$ cat src/rtl/filter_arbiter.sv
// Round-robin, credit-limited sharing of one fixed-latency FilterBlock among N requesters.
// Define FILTER_ARB_STATS_EN to add per-requester saturating grant counters (stat_grants).
module filter_arbiter #(
  parameter int unsigned N       = 4,
  parameter int unsigned LATENCY = 2,
  parameter int unsigned MAX_OUT = 3
) (
  input  logic            clk,
  input  logic            reset,
  input  logic            enable,
  input  logic [N-1:0]    req_valid,
  input  logic [N*16-1:0] req_data,
  input  logic [N-1:0]    req_parity,
  output logic [N-1:0]    req_ready,
  output logic [15:0]     f_x_data,
  output logic            f_x_valid,
  output logic            f_x_parity,
  input  logic [15:0]     f_y_data,
  input  logic            f_y_valid,
  input  logic            f_y_parity,
  output logic [N-1:0]    rsp_valid,
  output logic [15:0]     rsp_data,
  output logic            rsp_parity,
  output logic            idle,
  output logic            err
`ifdef FILTER_ARB_STATS_EN
  ,
  output logic [N*16-1:0] stat_grants
`endif
);

  localparam int unsigned IDW = (N > 1) ? $clog2(N) : 1;
  localparam int unsigned CW  = $clog2(MAX_OUT + 1);
  localparam int unsigned GW  = $clog2(LATENCY + 1);

  logic [IDW-1:0] rr;
  logic [IDW-1:0] gnt_id;
  logic [IDW-1:0] scan;
  logic           gnt_any;
  logic [N-1:0]   eligible;
  logic [15:0]    data_arr [N];
  logic [CW-1:0]  out_cnt [N];
  logic           tag_v [LATENCY+1];
  logic [IDW-1:0] tag_id [LATENCY+1];
  logic [GW-1:0]  guard;

  for (genvar gi = 0; gi < N; gi++) begin : g_lane
    assign data_arr[gi] = req_data[gi*16 +: 16];
    assign eligible[gi] = req_valid[gi] & (out_cnt[gi] < CW'(MAX_OUT)) & enable;
  end

  // Rotating-priority scan starting just after the last winner
  always_comb begin
    req_ready = '0;
    gnt_any   = 1'b0;
    gnt_id    = '0;
    scan      = '0;
    for (int k = 1; k <= N; k++) begin
      scan = IDW'((int'(rr) + k) % N);
      if (!gnt_any && eligible[scan]) begin
        gnt_any = 1'b1;
        gnt_id  = scan;
      end
    end
    if (gnt_any) req_ready[gnt_id] = 1'b1;
  end

  always_comb begin
    idle = 1'b1;
    for (int i = 0; i < N; i++) begin
      if (out_cnt[i] != '0) idle = 1'b0;
    end
  end

  // guard masks filter results from words issued before reset for LATENCY cycles
  always_ff @(posedge clk or posedge reset) begin
    if (reset) begin
      rr         <= IDW'(N - 1);
      f_x_valid  <= 1'b0;
      f_x_data   <= '0;
      f_x_parity <= 1'b0;
      rsp_valid  <= '0;
      rsp_data   <= '0;
      rsp_parity <= 1'b0;
      err        <= 1'b0;
      guard      <= GW'(LATENCY);
      for (int i = 0; i < N; i++) out_cnt[i] <= '0;
      for (int s = 0; s <= LATENCY; s++) begin
        tag_v[s]  <= 1'b0;
        tag_id[s] <= '0;
      end
    end else begin
      f_x_valid <= gnt_any;
      if (gnt_any) begin
        rr         <= gnt_id;
        f_x_data   <= data_arr[gnt_id];
        f_x_parity <= req_parity[gnt_id];
      end

      tag_v[0]  <= gnt_any;
      tag_id[0] <= gnt_id;
      for (int s = 1; s <= LATENCY; s++) begin
        tag_v[s]  <= tag_v[s-1];
        tag_id[s] <= tag_id[s-1];
      end

      rsp_valid <= tag_v[LATENCY] ? ({{(N-1){1'b0}}, 1'b1} << tag_id[LATENCY]) : '0;
      if (tag_v[LATENCY]) begin
        rsp_data   <= f_y_data;
        rsp_parity <= f_y_parity;
      end

      if (guard != '0) guard <= guard - GW'(1);
      else if (tag_v[LATENCY] != f_y_valid) err <= 1'b1;

      for (int i = 0; i < N; i++) begin
        case ({req_ready[i], rsp_valid[i]})
          2'b10:   out_cnt[i] <= out_cnt[i] + CW'(1);
          2'b01:   out_cnt[i] <= out_cnt[i] - CW'(1);
          default: out_cnt[i] <= out_cnt[i];
        endcase
      end
    end
  end

`ifdef FILTER_ARB_STATS_EN
  logic [15:0] grant_cnt [N];

  // Saturating per-requester grant counters
  always_ff @(posedge clk or posedge reset) begin
    if (reset) begin
      for (int i = 0; i < N; i++) grant_cnt[i] <= '0;
    end else begin
      for (int i = 0; i < N; i++) begin
        if (req_ready[i] && (grant_cnt[i] != 16'hFFFF)) grant_cnt[i] <= grant_cnt[i] + 16'd1;
      end
    end
  end

  for (genvar gi = 0; gi < N; gi++) begin : g_stat
    assign stat_grants[gi*16 +: 16] = grant_cnt[gi];
  end
`endif

endmodule
$ cat config.mk
export PLATFORM = asap7
export DESIGN_NAME = filter_arbiter
export DESIGN_NICKNAME = d
export VERILOG_FILES = /design/src/rtl/filter_arbiter.sv
export SDC_FILE = /design/constraint.sdc
export NUM_CORES = 1
export LEC_CHECK = 0
export ABC_AREA = 1
export BUFFER_PORTS_ARGS = -buffer_cell BUFx4_ASAP7_75t_R
export CORE_UTILIZATION = 39
export CORNER = WC
export DETAILED_ROUTE_END_ITERATION = 16
export GPL_ROUTABILITY_DRIVEN = 0
export HOLD_SLACK_MARGIN = 8.0
export PLACE_DENSITY = 0.73
export SYNTH_ARGS = -nofsm -noshare
export SYNTH_HDL_FRONTEND = slang
export SYNTH_SLANG_ARGS = --single-unit
$ cat constraint.sdc
# times in ps, capacitances in fF
create_clock -name clk -period 1675 [get_ports clk]
set_clock_uncertainty 10 [all_clocks]
set_input_delay 83.75 -clock clk [delete_from_list [all_inputs] [get_ports clk]]
set_output_delay 83.75 -clock clk [all_outputs]
set_load 0.5 [all_outputs]
==> results of run 1 <==
==> cell families after synthesis <==
kind of cell / after synthesis / synth area share
DFF: 60 / 0.405
xor gates and xnor gates: 17 / 0.0486
and+or+nand+nor: 106 / 0.181
other: 1 / 0.000779
AOI/OAI and AO/OA: 101 / 0.219
buffers and inverters: 150 / 0.145
==> routing by layer <==
layer	vias up	track usage
M1	1657	-
M2	2164	0.162
M3	237	0.153
M4	62	0.0346
M5	0	0.0293
M6	0	0
M7	-	0
==> per-stage QoR <==
| step | util | hold WS, ps |
|---|---|---|
| after floorplan | - | 57.2 |
| after global placement | 0.518 | 58.0 |
| after detailed placement | 0.518 | 58.4 |
| after CTS | 0.530 | 20.4 |
| after global routing | 0.530 | 15.1 |
| final | 0.530 | 23.2 |
==> cells in the mapped netlist <==
| master | instances | area share |
|---|---|---|
| NAND2x2_ASAP7_75t_R | 5 | 0.013 |
| BUFx4f_ASAP7_75t_R | 1 | 0.0021 |
| NAND2x1_ASAP7_75t_R | 21 | 0.033 |
| AOI22x1_ASAP7_75t_R | 2 | 0.0052 |
| XOR2x2_ASAP7_75t_R | 16 | 0.046 |
| AND3x1_ASAP7_75t_R | 21 | 0.033 |
| OAI22x1_ASAP7_75t_R | 34 | 0.088 |
| TIEHIx1_ASAP7_75t_R | 1 | 0.00078 |
| INVx4_ASAP7_75t_R | 1 | 0.0016 |
| NOR2x2_ASAP7_75t_R | 1 | 0.0026 |
| BUFx6f_ASAP7_75t_R | 4 | 0.010 |
| INVx1_ASAP7_75t_R | 130 | 0.10 |
| AND4x1_ASAP7_75t_R | 1 | 0.0018 |
| OAI21x1_ASAP7_75t_R | 20 | 0.042 |
| BUFx2_ASAP7_75t_R | 6 | 0.0078 |
| BUFx3_ASAP7_75t_R | 1 | 0.0016 |
| XNOR2x2_ASAP7_75t_R | 1 | 0.0029 |
| AND2x2_ASAP7_75t_R | 1 | 0.0016 |
| NOR3x1_ASAP7_75t_R | 1 | 0.0029 |
| AO21x1_ASAP7_75t_R | 19 | 0.030 |
| BUFx5_ASAP7_75t_R | 1 | 0.0021 |
| INVx8_ASAP7_75t_R | 1 | 0.0026 |
| BUFx12f_ASAP7_75t_R | 3 | 0.014 |
| AND5x1_ASAP7_75t_R | 1 | 0.0021 |
| AOI21x1_ASAP7_75t_R | 26 | 0.054 |
| INVx2_ASAP7_75t_R | 2 | 0.0021 |
| NAND3x1_ASAP7_75t_R | 6 | 0.017 |
| DFFASRHQNx1_ASAP7_75t_R | 60 | 0.41 |
| NOR2x1_ASAP7_75t_R | 48 | 0.075 |
==> flip-flops by register name, summed over array words and instances, names as in the netlist <==
name	count
guard	2
tag_id	6
rsp_data	16
tag_v	3
rsp_valid	4
rsp_parity	1
f_x_data	16
out_cnt	8
f_x_parity	1
err	1
rr	2
==> cell type report <==
cell class | count | area, µm²
clock inverters | 3 | 0.233
clock buffers | 13 | 1.44
repair buffers | 141 | 14.3
multi-input cells | 224 | 25.2
well taps | 88 | 2.57
inverters | 134 | 6.08
fillers | 746 | 66.6
flip-flops and latches | 60 | 22.7
tie cells | 60 | 2.62
==> path summary, 6_finish.rpt <==
kind / start / to / slack (ps) / cells past startpoint
setup / recovery: rr[0]$_DFFE_PP1P_ / req_ready[2] / 770 / 9
hold / removal: f_y_data[13] / rsp_data[13]$_DFFE_PP0P_ / 23 / 2
setup reg to reg: rr[0]$_DFFE_PP1P_ / out_cnt[2]$_DFFE_PP0P_ / 875 / 9
hold reg to reg: tag_id[2]$_DFF_PP0_ / tag_id[0]$_DFF_PP0_ / 56 / 1
max in group asynchronous: reset / rr[0]$_DFFE_PP1P_ / 1405 / 3
min in group asynchronous: reset / rsp_data[12]$_DFFE_PP0P_ / 32 / 2
==> critical path, delay by kind of cell (launching register included) <==
| kind | cells | cell delay [ps] |
|---|---|---|
| flops | 1 | 174 |
| compound gates | 3 | 249 |
| simple gates | 3 | 109 |
| buf+inv | 3 | 184 |
==> implementation parameters, run 1 <==
Parameter                              Value

Floorplanning
  Chip Width ... 14.0 µm
  Die area ... 196 µm²
  Row cnt ... 44
  Number of top-level design ports ... 138
  Die boundary height ... 14.0 µm
  Floorplan core area ... 142 µm²
  Initial cell density of the core ... 0.396

Final layout
  Antenna diode count ... 0
  Area Overhead vs Synth ... 33.9%
  Fraction of layout cells with a size suffix above 1 ... 0.294
  Layout net count ... 723
  Commonest non-fill, non-tap cells in the layout ... BUFx4_ASAP7_75t_R (146), INVx1_ASAP7_75t_R (128), DFFASRHQNx1_ASAP7_75t_R (60), TIEHIx1_ASAP7_75t_R (60), NOR2x1_ASAP7_75t_R (48)
  Non-Filler Cell Area, Final ... 75.1 µm²
  Finished Layout Cells ... 723
  Most common cell after layout, fill and taps aside ... BUFx4_ASAP7_75t_R

Timing
  Slew at the pin with the worst max-slew slack ... 242 ps
  Min setup slack post-route ... 770 ps
  Endpoints failing setup ... 0
  Final period demand of the worst path ... 905 ps
  Final Max Tran Viols ... 0
  Fin. Hold Viols ... 0
  Share of the clock period used by the worst path after layout ... 0.541
  Accumulated negative setup slack ... 0 ps
  Setup repair after global routing missed its margin ... false
  Peak clock frequency supported by timing ... 1100 MHz
  Slew HR ... 0.242

Worst setup path
  Top fanout value on the critical path ... 20
  Kind of start point of the critical path ... register
  Kind of critical path ... reg2out
  Delay of the slowest critical-path stage ... 174 ps
  Signal arrival time at the worst endpoint ... 812 ps
  Required time reported for the critical path endpoint ... 1581 ps
  Nature of the critical path endpoint ... output port
  Cell Chain, Critical Path ... OAI21x1 -> AOI22x1 -> NOR2x1 -> AOI21x1 -> NAND2x2 -> NAND2x1 -> BUFx2 -> INVx1 -> BUFx4
  Cell with the largest stage delay on the worst path ... DFFASRHQNx1_ASAP7_75t_R

Drt
  Routed wire per std cell ... 1.61 µm
  Mean number of vias per cell ... 5.70
  Detailed Routing Iterations Pass 1 ... 3
  Wire length on M4 ... 125 µm
  Amount of wire on M3 after detailed routing ... 563 µm
  Wire length reported by the detailed router ... 1170 µm
  DRT iter0 DRCs ... 65
  Number of design rule violations left after detail routing ... 0
  Top routing layer used ... M5
  Via total after detailed routing ... 4,120
  Residual antenna-violating net count after detailed routing ... 0
  M2 wire length ... 425 µm

Logic synthesis
  Post-synthesis area per instance ... 0.129 µm²
  Number of instances in the synthesized netlist ... 435
  Yosys cell types ... 29
  Yosys warning count ... 1
  Post-synthesis instance area ... 56.1 µm²
  Sequential fraction of the synthesis area ... 0.405
  Number of storage elements in the synthesis netlist ... 60

Clocking
  Number of clock sinks ... 60
  TritonCTS clock tree ... built
  Clock transition at path regs ... 31 ps
  Number of buffers inserted by post-CTS setup repair ... 0
  Resize count post-CTS ... 0
  CTS H-tree lvls ... 3
  Source-to-sink clock delay at the later pin of the worst-skew pair ... 89 ps
  Hold buffer count at cts ... 0
  Maximum clock path buffer count ... 2
  Number of CTS-inserted buffers ... 9
  CTS Root Buffer Type ... BUFx4_ASAP7_75t_R

Global route
  Number of global-route vias before repair ... 4,271
  Remaining global-route overflow ... 0
  Aggregate global-route resource usage ... 0.0772
  First-pass GRT wire length ... 1950 µm
  Maximum number of pins on one net before global-route repair ... 39

Placed design
  Cell count after placement ... 707
  Port Buffers ... 137
  Minimum setup slack after placement ... 871 ps
  Half-perimeter wire length after detailed placement ... 964 µm
  Area after DPL ... 73.5 µm²

Min path
  Class of the tightest hold or removal check ... in2reg

Run status
  Status ... complete, no violations

Flow run
  Number of maximum-capacitance violations ... 0
Power of run 1 is left out: the tool's default activity adds up to more than one toggle a clock period on the data nets, which glitch-free logic cannot reach.
==> inputs of run 2 (changes only) <==
--- a/config.mk
+++ b/config.mk
@@ -12,7 +12,7 @@
 export DETAILED_ROUTE_END_ITERATION = 16
 export GPL_ROUTABILITY_DRIVEN = 0
 export HOLD_SLACK_MARGIN = 8.0
-export PLACE_DENSITY = 0.73
+export PLACE_DENSITY = 0.76
 export SYNTH_ARGS = -nofsm -noshare
 export SYNTH_HDL_FRONTEND = slang
 export SYNTH_SLANG_ARGS = --single-unit
==> constraint.sdc (replaced) <==
# times in ps, capacitances in fF
create_clock -name clk -period 830 [get_ports clk]
set_clock_uncertainty 10 [all_clocks]
set_input_delay 41.5 -clock clk [delete_from_list [all_inputs] [get_ports clk]]
set_output_delay 41.5 -clock clk [all_outputs]
set_load 0.5 [all_outputs]
==> run 2 against run 1 <==
Against the previous run:
- register-to-register slack worse by 790 ps
- sequential cell count is the same
- critical endpoint unchanged
- global-route usage about the same
==> implementation parameters, run 2 (same netlist as run 1, synthesis figures left out) <==
Parameter                              Value

Global route
  Number of global-route vias before repair ... 4,626 (was 4,271)
  Aggregate global-route resource usage ... 0.0773 (was 0.0772)
  First-pass GRT wire length ... 1990 µm (was 1950 µm)
  Remaining global-route overflow ... 0 (unchanged)
  Maximum number of pins on one net before global-route repair ... 40 (was 39)

Final layout
  Commonest non-fill, non-tap cells in the layout ... BUFx4_ASAP7_75t_R (146), INVx1_ASAP7_75t_R (128), BUFx2_ASAP7_75t_R (80) (was BUFx4_ASAP7_75t_R (146), INVx1_ASAP7_75t_R (128), DFFASRHQNx1_ASAP7_75t_R (60), TIEHIx1_ASAP7_75t_R (60), NOR2x1_ASAP7_75t_R (48))
  Most common cell after layout, fill and taps aside ... BUFx4_ASAP7_75t_R (unchanged)
  Finished Layout Cells ... 797 (was 723)
  Antenna diode count ... 0 (unchanged)
  Area Overhead vs Synth ... 43.9% (was 33.9%)
  Layout net count ... 798 (was 723)
  Fraction of layout cells with a size suffix above 1 ... 0.368 (was 0.294)
  Top flop regs ... f_x_data x16, rsp_data x16, out_cnt x8 (unchanged)

Clocking
  CTS Root Buffer Type ... BUFx4_ASAP7_75t_R (unchanged)
  Number of CTS-inserted buffers ... 9 (unchanged)
  Source-to-sink clock delay at the later pin of the worst-skew pair ... 87 ps (was 89 ps)
  Maximum clock path buffer count ... 2 (unchanged)
  Clock transition at path regs ... 29 ps (was 31 ps)
  Number of buffers inserted by post-CTS setup repair ... 0 (unchanged)
  TritonCTS clock tree ... built (unchanged)
  Resize count post-CTS ... 0 (unchanged)
  Number of clock sinks ... 60 (unchanged)
  CTS H-tree lvls ... 3 (unchanged)

Timing
  Accumulated negative setup slack ... 0 ps (unchanged)
  Endpoints failing setup ... 0 (unchanged)
  Peak clock frequency supported by timing ... 1260 MHz
  Slew at the pin with the worst max-slew slack ... 244 ps (was 242 ps)
  Setup repair after global routing missed its margin ... false (unchanged)
  Slew HR ... 0.238 (was 0.242)
  Final Max Tran Viols ... 0 (unchanged)
  Fin. Hold Viols ... 0 (unchanged)
  Final period demand of the worst path ... 793 ps
  Share of the clock period used by the worst path after layout ... 0.955

Floorplanning
  Chip Width ... 14.0 µm (unchanged)
  Die area ... 196 µm² (unchanged)
  Floorplan core area ... 142 µm² (unchanged)
  Row cnt ... 44 (unchanged)
  Number of top-level design ports ... 138 (unchanged)
  Die boundary height ... 14.0 µm (unchanged)
  Initial cell density of the core ... 0.396 (unchanged)

Drt
  DRT iter0 DRCs ... 58 (was 65)
  Routed wire per std cell ... 1.50 µm (was 1.61 µm)
  Residual antenna-violating net count after detailed routing ... 0 (unchanged)
  Detailed Routing Iterations Pass 1 ... 4 (was 3)
  Via total after detailed routing ... 4,463 (was 4,120)
  Mean number of vias per cell ... 5.60 (was 5.70)
  Number of design rule violations left after detail routing ... 0 (unchanged)
  Wire length reported by the detailed router ... 1190 µm (was 1170 µm)

Min path
  Class of the tightest hold or removal check ... in2reg (unchanged)

Worst setup path
  Signal arrival time at the worst endpoint ... 741 ps (was 812 ps)
  Top fanout value on the critical path ... 18 (was 20)
  Required time reported for the critical path endpoint ... 779 ps (was 1581 ps)
  Kind of start point of the critical path ... register (unchanged)
  Nature of the critical path endpoint ... output port (unchanged)
  Kind of critical path ... reg2out (unchanged)

Run status
  Status ... complete, no violations (unchanged)

Flow run
  Number of maximum-capacitance violations ... 0 (unchanged)

Placed design
  Cell count after placement ... 709 (was 707)
  Half-perimeter wire length after detailed placement ... 928 µm (was 964 µm)
  Port Buffers ... 137 (unchanged)
[run 2: cell count changes in the layout (fill, tap and decap cells not counted)]
cell and delta:
BUFx3_ASAP7_75t_R +1, BUFx8_ASAP7_75t_R +1, INVx3_ASAP7_75t_R -2, BUFx10_ASAP7_75t_R +1
INVx4_ASAP7_75t_R -1, BUFx2_ASAP7_75t_R +74
[run 2: layout make-up]
class                   count  area (µm²)
fillers                   703        61.0
multi-input cells         224        25.2
flip-flops and latches     60        22.7
repair buffers            216        19.8
inverters                 134        6.08
tie cells                  60        2.62
well taps                  88        2.57
clock buffers              15        1.82
[run 2: path summary, 6_finish.rpt]
| path | start | endpoint | slack [ps] | cells past startpoint |
|---|---|---|---|---|
| max in group asynchronous | reset | rr[1]$_DFFE_PP1P_ | 577 | 4 |
| min in group asynchronous | reset | tag_v[1]$_DFF_PP0_ | 24 | 3 |
| hold reg to reg | tag_id[5]$_DFF_PP0_ | tag_id[3]$_DFF_PP0_ | 55 | 1 |
| setup / recovery | rr[0]$_DFFE_PP1P_ | req_ready[2] | 37 | 11 |
| hold / removal | req_data[61] | f_x_data[13]$_DFFE_PP0P_ | 10 | 5 |
| setup reg to reg | rr[0]$_DFFE_PP1P_ | f_x_data[3]$_DFFE_PP0P_ | 84 | 13 |
[run 2: worst max-delay path, cell delays in order (launching register included)]
cell	delay, ps
DFFASRHQNx1_ASAP7_75t_R	174
OAI21x1_ASAP7_75t_R	83
NAND2x2_ASAP7_75t_R	49
NOR2x1_ASAP7_75t_R	34
NOR2x1_ASAP7_75t_R	24
NAND2x1_ASAP7_75t_R	22
INVx1_ASAP7_75t_R	21
OAI21x1_ASAP7_75t_R	26
NAND2x1_ASAP7_75t_R	36
BUFx2_ASAP7_75t_R	99
INVx1_ASAP7_75t_R	31
BUFx4_ASAP7_75t_R	47
[run 2: layer usage]
metal,GRT usage,wire length (µm),vias up
M5,0.0250,53,0
M6,0,0,0
M3,0.161,597,238
M1,-,-,1806
M4,0.0392,130,73
M7,0,0,-
M2,0.153,412,2346
[run 2: metrics by stage]
step | instance area [µm²] | util | hold WS [ps] | setup WS [ps]
after floorplan | 58.7 | - | 41.4 | 254
after global placement | 73.6 | 0.519 | 57.8 | 137
after detailed placement | 73.6 | 0.519 | 58.2 | 130
after CTS | 79.9 | 0.564 | 8.03 | 35.2
after global routing | 80.8 | 0.570 | 8.02 | 5.83
final | 80.8 | 0.570 | 10.4 | 37.4
[run 2: repair_timing]
| item | CTS | global route |
|---|---|---|
| hold buffers | 61 | 12 |
| setup endpoints to repair | 0 | 0 |
| endpoints found under the hold margin | 70 | 10 |
Power of run 2 is left out for the same reason.
==> inputs of run 3 (changes only) <==
--- a/config.mk
+++ b/config.mk
@@ -7,12 +7,13 @@
 export LEC_CHECK = 0
 export ABC_AREA = 1
 export BUFFER_PORTS_ARGS = -buffer_cell BUFx4_ASAP7_75t_R
-export CORE_UTILIZATION = 39
+export CORE_UTILIZATION = 48
 export CORNER = WC
 export DETAILED_ROUTE_END_ITERATION = 16
 export GPL_ROUTABILITY_DRIVEN = 0
 export HOLD_SLACK_MARGIN = 8.0
-export PLACE_DENSITY = 0.76
+export PLACE_DENSITY = 0.88
+export SLEW_MARGIN = 20
 export SYNTH_ARGS = -nofsm -noshare
 export SYNTH_HDL_FRONTEND = slang
 export SYNTH_SLANG_ARGS = --single-unit
==> run 3 against run 2 <==
Against the previous run:
- core utilization up 15 points
- sequential cell count unchanged
- global-route usage is 2.1 points higher
==> implementation parameters, run 3 (same netlist as run 1, synthesis figures left out) <==
Parameter                              Value

Worst setup path
  Worst R2R Path Depth ... 15 (was 13)
  Delay of the slowest critical-path stage ... 114 ps (was 174 ps)
  Cell with the largest stage delay on the worst path ... DFFASRHQNx1_ASAP7_75t_R (unchanged)
  Worst flop-to-flop path startpoint ... out_cnt[0]$_DFFE_PP0P_ (was rr[0]$_DFFE_PP1P_)
  Kind of start point of the critical path ... register (unchanged)
  Signal arrival time at the worst endpoint ... 694 ps (was 741 ps)
  Top fanout value on the critical path ... 16 (was 18)
  Required time reported for the critical path endpoint ... 779 ps (about the same)
  Worst reg2reg path endpoint ... f_x_data[4]$_DFFE_PP0P_ (was f_x_data[3]$_DFFE_PP0P_)
  Cell family contributing the most delay on the critical path ... simple AND/OR/NAND/NOR gates (was buffers and inverters)
  Critical path buffers and inverters ... 3 (was 4)
  Nature of the critical path endpoint ... output port (unchanged)
  Flop-to-flop setup slack ... 141 ps (was 84 ps)
  Kind of critical path ... reg2out (unchanged)
  Cell Chain, Critical Path ... NOR2x1 -> OAI21x1 -> NAND2x2 -> NAND2x2 -> NOR2x1 -> AOI21x1 -> AOI21x1 -> NAND2x1 -> BUFx2 -> INVx1 -> BUFx4 (was OAI21x1 -> NAND2x2 -> NOR2x1 -> NOR2x1 -> NAND2x1 -> INVx1 -> OAI21x1 -> NAND2x1 -> BUFx2 -> INVx1 -> BUFx4)

Timing
  Final Max Tran Viols ... 0 (unchanged)
  Slew HR ... 0.248 (was 0.238)
  Slew at the pin with the worst max-slew slack ... 240 ps (was 244 ps)
  Share of the clock period used by the worst path after layout ... 0.898 (was 0.955)
  Accumulated negative setup slack ... 0 ps (unchanged)
  Fin. Hold Viols ... 0 (unchanged)
  Endpoints failing setup ... 0 (unchanged)
  Final period demand of the worst path ... 745 ps (was 793 ps)
  Peak clock frequency supported by timing ... 1340 MHz (was 1260 MHz)
  Setup repair after global routing missed its margin ... false (unchanged)

Global route
  Remaining global-route overflow ... 0 (unchanged)
  Aggregate global-route resource usage ... 0.0980 (was 0.0773)
  Number of global-route vias before repair ... 4,668 (was 4,626)
  First-pass GRT wire length ... 2090 µm (was 1990 µm)
  Maximum number of pins on one net before global-route repair ... 39 (was 40)

Clocking
  Number of clock sinks ... 60 (unchanged)
  Resize count post-CTS ... 0 (unchanged)
  Clock transition at path regs ... 32 ps (was 29 ps)
  Number of CTS-inserted buffers ... 9 (unchanged)
  CTS H-tree lvls ... 3 (unchanged)
  CTS Root Buffer Type ... BUFx4_ASAP7_75t_R (unchanged)
  Maximum clock path buffer count ... 2 (unchanged)
  TritonCTS clock tree ... built (unchanged)
  Source-to-sink clock delay at the later pin of the worst-skew pair ... 89 ps (was 87 ps)

Drt
  Number of design rule violations left after detail routing ... 0 (unchanged)
  Residual antenna-violating net count after detailed routing ... 0 (unchanged)
  Via total after detailed routing ... 4,557 (was 4,463)
  Wire length on M4 ... 191 µm (was 130 µm)
  Amount of wire on M3 after detailed routing ... 650 µm (was 597 µm)
  Routed wire per std cell ... 1.59 µm (was 1.50 µm)
  Detailed Routing Iterations Pass 1 ... 3 (was 4)
  M2 wire length ... 390 µm (was 412 µm)
  Mean number of vias per cell ... 5.69 (was 5.60)
  DRT iter0 DRCs ... 121 (was 58)
  Wire length reported by the detailed router ... 1280 µm (was 1190 µm)

Final layout
  Finished Layout Cells ... 801 (was 797)
  Antenna diode count ... 0 (unchanged)
  Area Overhead vs Synth ... 44.8% (was 43.9%)
  Number of fill cells ... 536 (was 703)
  Top flop regs ... f_x_data x16, rsp_data x16, out_cnt x8 (unchanged)
  Most common cell after layout, fill and taps aside ... BUFx4_ASAP7_75t_R (unchanged)
  Fraction of layout cells with a size suffix above 1 ... 0.380 (was 0.368)
  Layout net count ... 811 (was 798)
  Commonest non-fill, non-tap cells in the layout ... BUFx4_ASAP7_75t_R (146), INVx1_ASAP7_75t_R (128), BUFx2_ASAP7_75t_R (92) (was BUFx4_ASAP7_75t_R (146), INVx1_ASAP7_75t_R (128), BUFx2_ASAP7_75t_R (80))

Floorplanning
  Number of top-level design ports ... 138 (unchanged)
  Chip Width ... 12.8 µm (was 14.0 µm)
  Die area ... 164 µm² (was 196 µm²)
  Floorplan core area ... 113 µm² (was 142 µm²)
  Initial cell density of the core ... 0.496 (was 0.396)
  Row cnt ... 39 (was 44)
  Die boundary height ... 12.8 µm (was 14.0 µm)

Flow run
  Number of maximum-capacitance violations ... 0 (unchanged)

Placed design
  Half-perimeter wire length after detailed placement ... 968 µm (was 928 µm)
  Cell count after placement ... 699 (was 709)
  Port Buffers ... 137 (unchanged)

Min path
  Class of the tightest hold or removal check ... in2reg (unchanged)
  Critical hold path startpoint ... req_data[23] (was req_data[61])
  Min-Delay Path Depth ... 5 (unchanged)
  Hold EP ... f_x_data[7]$_DFFE_PP0P_ (was f_x_data[13]$_DFFE_PP0P_)

Run status
  Status ... complete, no violations (unchanged)
-- run 3: changes by cell type in the layout (fill, tap and decap cells not counted), sizes merged --
cell,change
BUF,+9
INV,+5
-- run 3: timing repair --
item                                   in CTS  in global routing
setup buffers                               0                  2
endpoints found under the hold margin      72                  2
hold buffers                               81                  3
setup endpoints to repair                   0                  1
-- run 3: cell type report --
type / count / area [µm²] / share of cell area
clock buffers: 11 / 1.20 / 0.0147
clock inverters: 5 / 0.423 / 0.00520
inverters: 134 / 6.08 / 0.0748
multi-input cells: 224 / 25.2 / 0.310
flip-flops and latches: 60 / 22.7 / 0.280
well taps: 78 / 2.27 / 0.0280
tie cells: 60 / 2.62 / 0.0323
repair buffers: 229 / 20.8 / 0.255
-- run 3: worst max path at each step --
stage | from | end | slack [ps] | depth (start not counted)
final | out_cnt[6]$_DFFE_PP0P_ | req_ready[1] | 85 | 11
after global routing | out_cnt[6]$_DFFE_PP0P_ | req_ready[1] | 54 | 11
after global placement | rr[0]$_DFFE_PP1P_ | f_x_data[5]$_DFFE_PP0P_ | 139 | 11
after detailed placement | rr[0]$_DFFE_PP1P_ | f_x_data[1]$_DFFE_PP0P_ | 118 | 11
after CTS | rr[0]$_DFFE_PP1P_ | req_ready[2] | 33 | 11
after floorplan | rr[0]$_DFFE_PP1P_ | f_x_data[0]$_DFFE_PP0P_ | 254 | 14
-- run 3: routing by layer --
layer / vias up / global-route usage / part of all wire
M1: 1833 / - / -
M2: 2357 / 0.186 / 0.31
M3: 312 / 0.205 / 0.51
M4: 55 / 0.0585 / 0.15
M5: 0 / 0.0296 / 0.034
M6: 0 / 0 / 0
M7: - / 0 / 0
-- run 3: per-stage QoR --
stage	cell area, µm²	worst slack [ps]	utilization	hold slack (ps)
finish	81.3	84.9	0.718	11.3
global route	81.3	54.2	0.718	9.16
CTS	80.8	32.8	0.714	8.01
detailed placement	73.3	118	0.648	59.7
global placement	73.3	139	0.648	57.4
floorplan	58.7	254	-	41.4
-- run 3: worst min-delay path: stages --
cell	delay (ps)
BUFx4_ASAP7_75t_R	34
INVx1_ASAP7_75t_R	15
OAI22x1_ASAP7_75t_R	14
NOR2x1_ASAP7_75t_R	17
AOI21x1_ASAP7_75t_R	13
Power of run 3 is left out for the same reason.
